File: src/rtl/spi_master_datapath_pkg.sv
// spi_master_datapath_pkg: shared defaults and width helper for the SPI master datapath and its FSM
package spi_master_datapath_pkg;
  localparam int DEF_CLK_DIV    = 4;
  localparam int DEF_MSG_WIDTH  = 8;
  localparam int DEF_NUM_MSGS   = 4;
  localparam int DEF_GAP_CYCLES = 8;
  function automatic int clog2w(input int n);
    return n < 2 ? 1 : $clog2(n);
  endfunction
endpackage

File: src/rtl/spi_clk_div.sv
// spi_clk_div: free-running SCLK divider; clock/reset in, sclk_in phase plus high_t/low_t one-cycle-early edge strobes out
module spi_clk_div
  import spi_master_datapath_pkg::*;
#(
  parameter int CLK_DIV = DEF_CLK_DIV
) (
  input  logic clock,
  input  logic reset,
  output logic sclk_in,
  output logic low_t,
  output logic high_t
);
  localparam int DW = clog2w(CLK_DIV);
  logic [DW-1:0] r_div_cnt;
  logic          r_sclk;
  logic          w_tc;
  assign w_tc    = r_div_cnt == DW'(CLK_DIV - 1);
  assign sclk_in = r_sclk;
  assign high_t  = w_tc && !r_sclk;
  assign low_t   = w_tc && r_sclk;
  always_ff @(posedge clock or posedge reset)
    if (reset) begin
      r_div_cnt <= '0;
      r_sclk    <= 1'b0;
    end else begin
      r_div_cnt <= w_tc ? '0 : r_div_cnt + DW'(1);
      r_sclk    <= r_sclk ^ w_tc;
    end
endmodule

File: src/rtl/spi_master_datapath.sv
// spi_master_datapath: message buffer, bit/message indices, go/busy handshake and gap timer feeding the SPI master FSM (host: wr_*/go/len/busy/done; FSM: inc_bit/inc_msg/waiting in, start/sclk_in/low_t/high_t/msg_bit/last_bit/last_msg/restart out)
module spi_master_datapath
  import spi_master_datapath_pkg::*;
#(
  parameter int CLK_DIV    = DEF_CLK_DIV,
  parameter int MSG_WIDTH  = DEF_MSG_WIDTH,
  parameter int NUM_MSGS   = DEF_NUM_MSGS,
  parameter int GAP_CYCLES = DEF_GAP_CYCLES
) (
  input  logic                               clock,
  input  logic                               reset,
  input  logic                               wr_en,
  input  logic [clog2w(NUM_MSGS)-1:0]        wr_addr,
  input  logic [MSG_WIDTH-1:0]               wr_data,
  input  logic                               go,
  input  logic [clog2w(NUM_MSGS+1)-1:0]      len,
  output logic                               busy,
  output logic                               done,
  input  logic                               inc_bit,
  input  logic                               inc_msg,
  input  logic                               waiting,
  output logic                               start,
  output logic                               sclk_in,
  output logic                               low_t,
  output logic                               high_t,
  output logic                               msg_bit,
  output logic                               last_bit,
  output logic                               last_msg,
  output logic                               restart
);
  localparam int AW = clog2w(NUM_MSGS);
  localparam int LW = clog2w(NUM_MSGS + 1);
  localparam int BW = clog2w(MSG_WIDTH);
  localparam int GW = clog2w(GAP_CYCLES);
  logic [MSG_WIDTH-1:0] r_buf [NUM_MSGS];
  logic                 r_busy, r_done, r_start;
  logic [BW-1:0]        r_bit_idx, w_bit_nxt;
  logic [AW-1:0]        r_msg_idx, w_msg_nxt;
  logic [LW-1:0]        r_len_q;
  logic [GW-1:0]        r_gap_cnt;
  logic                 w_go_ok, w_last_bit, w_last_msg, w_end, w_gap_top, w_slot_top;
  spi_clk_div #(.CLK_DIV(CLK_DIV)) u_clk_div (
    .clock  (clock),
    .reset  (reset),
    .sclk_in(sclk_in),
    .low_t  (low_t),
    .high_t (high_t)
  );
  assign w_go_ok    = go && !r_busy && len != '0 && len <= LW'(NUM_MSGS);
  assign w_last_bit = r_bit_idx == BW'(MSG_WIDTH - 1);
  assign w_last_msg = r_busy && (LW'(r_msg_idx) + LW'(1) == r_len_q);
  assign w_end      = inc_msg && w_last_msg;
  assign w_slot_top = r_msg_idx == AW'(NUM_MSGS - 1);
  assign w_gap_top  = r_gap_cnt == GW'(GAP_CYCLES - 1);
  always_comb begin
    w_bit_nxt = (w_go_ok || inc_msg) ? '0 : inc_bit ? (w_last_bit ? '0 : r_bit_idx + BW'(1)) : r_bit_idx;
    w_msg_nxt = (w_go_ok || (inc_msg && (w_last_msg || w_slot_top))) ? '0 : inc_msg ? r_msg_idx + AW'(1) : r_msg_idx;
  end
  always_ff @(posedge clock or posedge reset)
    if (reset) begin
      for (int i = 0; i < NUM_MSGS; i++) r_buf[i] <= '0;
      r_busy    <= 1'b0;
      r_done    <= 1'b0;
      r_start   <= 1'b0;
      r_bit_idx <= '0;
      r_msg_idx <= '0;
      r_len_q   <= '0;
      r_gap_cnt <= '0;
    end else begin
      if (wr_en && !r_busy) r_buf[wr_addr] <= wr_data;
      r_busy    <= w_go_ok ? 1'b1 : w_end ? 1'b0 : r_busy;
      r_done    <= w_end;
      r_start   <= w_go_ok;
      r_len_q   <= w_go_ok ? len : r_len_q;
      r_bit_idx <= w_bit_nxt;
      r_msg_idx <= w_msg_nxt;
      r_gap_cnt <= !waiting ? '0 : w_gap_top ? r_gap_cnt : r_gap_cnt + GW'(1);
    end
  assign busy     = r_busy;
  assign done     = r_done;
  assign start    = r_start;
  assign msg_bit  = r_buf[r_msg_idx][BW'(MSG_WIDTH - 1) - r_bit_idx];
  assign last_bit = w_last_bit;
  assign last_msg = w_last_msg;
  assign restart  = waiting && w_gap_top;
endmodule

File: config.mk
export PLATFORM = asap7
export DESIGN_NAME = spi_master_datapath
export DESIGN_NICKNAME = d
export VERILOG_FILES = /design/src/rtl/spi_master_datapath_pkg.sv /design/src/rtl/spi_clk_div.sv /design/src/rtl/spi_master_datapath.sv
export SDC_FILE = /design/constraint.sdc
export NUM_CORES = 1
export LEC_CHECK = 0
export BUFFER_PORTS_ARGS = -buffer_cell BUFx2_ASAP7_75t_R
export CORE_AREA = 1 1 10.9 11.1
export CORNER = BC
export CTS_BUF_LIST = BUFx2_ASAP7_75t_R
export DETAILED_ROUTE_END_ITERATION = 10
export DIE_AREA = 0 0 11.9 12.1
export PLACE_DENSITY = 0.68
export SLEW_MARGIN = 20
export SYNTH_ARGS = -nofsm -noshare
export SYNTH_HDL_FRONTEND = slang
export SYNTH_SLANG_ARGS = --single-unit
File: constraint.sdc
# times in ps, capacitances in fF
create_clock -name clock -period 460 [get_ports clock]
set_clock_uncertainty 10 [all_clocks]
set_input_delay 23 -clock clock [delete_from_list [all_inputs] [get_ports clock]]
set_output_delay 23 -clock clock [all_outputs]
set_load 0.5 [all_outputs]
==> flow_summary.ini <==
[cts]
cts_tree = built
cts_setup_buffers = 0
cts_root_buf = BUFx2
path_clk_slew_ps = 33
worstSkewPairLatency_ps = 42
clock_path_buffers = 2
cts_sinks = 49
postCtsHoldBufs = 29
htreeDepth = 2
cts_buffers = 5
cts_resized = 0

[worst_hold_path]
hp-class = in2reg
min_to = r_gap_cnt[1]
min_from = waiting
worstHoldPathCells = 5

[floorplanning]
die_h_um = 12.1
die_area_um2 = 144
initial_utilization_pct = 38.4
die_w_um = 11.9
coreArea_um2 = 98.2
row_count = 37
ios = 30

[sta]
relSlewSlack_pct = 45.6
post-route-period-util_pct = 72.0
fmax_ghz = 3.02
fin_crit_ps = 331
maxSlewViolCount = 0
setup_violations = 0
final.setup.tns_ps = 0
worstMarginPinSlew_ps = 174
rsz0062_at_grt = no
hold_viol = 0

[synthesis]
yosys.area.top_type = DFFASRHQNx1
ys.flop_type = DFFASRHQNx1
synth-seq-area-share_pct = 49.2
ys_top_cells_by_area = DFFASRHQNx1, OA21x2, NAND2x1, AO21x1, INVx1
ys_async_sr_fraction_pct = 100
synth.distinct_cells = 35
ys_seq_elements = 49
netlist_area_um2 = 37.7
yosysWarningCount = 1
synth_top_area_share_pct = 49.2
syn_inst = 253
synth_most_common_cell = DFFASRHQNx1
synth_common_cells = DFFASRHQNx1, NAND2x1, OA21x2
avgSynthCellArea_um2 = 0.149

[grt]
grt_use_m4_pct = 1.94
grt_pass1_vias = 2430
grt-busiest-layer = M2
grtUsageTotal_pct = 5.95
m2_usage_pct = 14.3
gr-total-overflow = 0
grt_pass1_wl_mm = 1.13
use_m3_pct = 11.5
grt_max_degree = 50

[worst_setup_path]
slowest_delay_ps = 111
crit_buf_inv = 2
startpoint = r_msg_idx[0]
r2r_slack_ps = 189
r2r_start = r_msg_idx[0]
cp.arrival_ps = 298
r2r_end = busy
cp-start-kind = register
cp_slowest_cell = DFFASRHQNx1
crit_cells = 6
crit_family = flip-flops
crit_type = reg2out
cp_data_required_time_ps = 427
cp_max_fo = 28
end_kind = output pin
worstPathCellList = INVx4, NAND2x1, AO33x2, OR5x1, AND4x2, BUFx2
r2r_cells = 6

[final_layout]
fin_cells = 430
nets = 375
fin_area_um2 = 45.5
postLayoutCoreUtil_pct = 46.3
drive_gt1_share_pct = 39.6
antenna_cells = 0
syn2layout_area_growth_pct = 20.6

[pwr]
leakagePower_nw = 25.2
vdd_drop_max_mv = 1.55
p_per_area_nw_per_um2 = 5810

[detailed_routing]
routedWlPerCell_um = 1.57
firstDrtPassIters = 4
via_per_inst = 6.15
ant_nets = 0
drt-total-wl_um = 676
vias = 2644
route.detailed.drc = 0
drt_iter0_drc = 82

[place]
dpl_cell_area_um2 = 42.7
place_congestion = 0.554
dpl.hpwl_um = 483
placement.io_buffers = 29
dp_cells = 392

[run]
maxCapViolations = 0

[status]
status = complete, no violations
[report_power, final]
group,leakage [nW],switching [W],internal [W]
logic,19.1,0.0000293,0.0000312
clock network,0.342,0.0000506,0.0000196
registers,5.81,0.0000103,0.000123
total,25.2,0.0000902,0.000174
[worst min-delay path: cells and delay by family]
family | cells | cell delay [ps]
AOI/OAI and AO/OA | 2 | 16
buffers and inverters | 3 | 30
[layout by cell type (no fill, tap or decap)]
cell type and n:
AO222x2 1, OR2x2 6, AND5x1 1, OR4x1 2, AND4x1 2, XNOR2x1 1
AO21x1 15, OR5x1 1, NOR2x1 4, OA33x2 1, NAND2x1 40, AND3x1 7
OAI21x1 4, BUFx3 1, AO33x2 1, INVx3 1, OA21x2 39, INVx2 2
DFFASRHQNx1 49, OA211x2 8, AND4x2 1, INVx4 1, AND2x4 2, AOI22x1 3
INVx1 26, OR3x1 9, XNOR2x2 3, BUFx2 65, AOI21x1 2, NAND3x2 1
XOR2x2 1, TIEHIx1 49, AND2x2 7
[layer usage]
metal  routed length [µm]  part of all wire [%]
M4                     54                   8.0
M7                      0                     0
M5                     18                   2.7
M3                    323                    48
M6                      0                     0
M2                    279                    41
[cell families after synthesis]
| kind of cell | share of synthesized area (%) |
|---|---|
| DFF | 49.2 |
| xor gates and xnor gates | 2.16 |
| other | 0.116 |
| and+or+nand+nor | 20.5 |
| AOI/OAI and AO/OA | 20.8 |
| buffers and inverters | 7.23 |
[metrics by stage]
step | hold slack [ps] | total power, W | setup slack (ps)
floorplan | 8.18 | 0.000186 | 266
global placement | 28.3 | 0.000192 | 187
detailed placement | 28.0 | 0.000193 | 185
CTS | 0.872 | 0.000265 | 134
global route | 0.380 | 0.000273 | 124
finish | 1.79 | 0.000264 | 129
[layout make-up]
type,count,area [µm²]
Clock buffer,6,0.437
Tap cell,74,2.16
Fill cell,510,52.7
Clock inverter,2,0.131
Multi-Input combinational cell,162,16.4
Tie cell,49,2.14
Inverter,28,1.28
Timing Repair Buffer,60,4.39
Sequential cell,49,18.6
[worst max path at each step]
stage and to:
2_1_floorplan msg_bit, 3_3_place_gp msg_bit, 3_5_place_dp msg_bit, 4_1_cts msg_bit
5_1_grt msg_bit, 6_report msg_bit
[sequential cells by signal, indices dropped and copies added (netlist names), 2 cells and up]
| signal | flops |
|---|---|
| r_bit_idx | 3 |
| r_gap_cnt | 3 |
| r_msg_idx | 2 |
| u_clk_div.r_div_cnt | 2 |
| r_len_q | 3 |
| r_buf | 32 |
(Power assumes the default switching activity.)
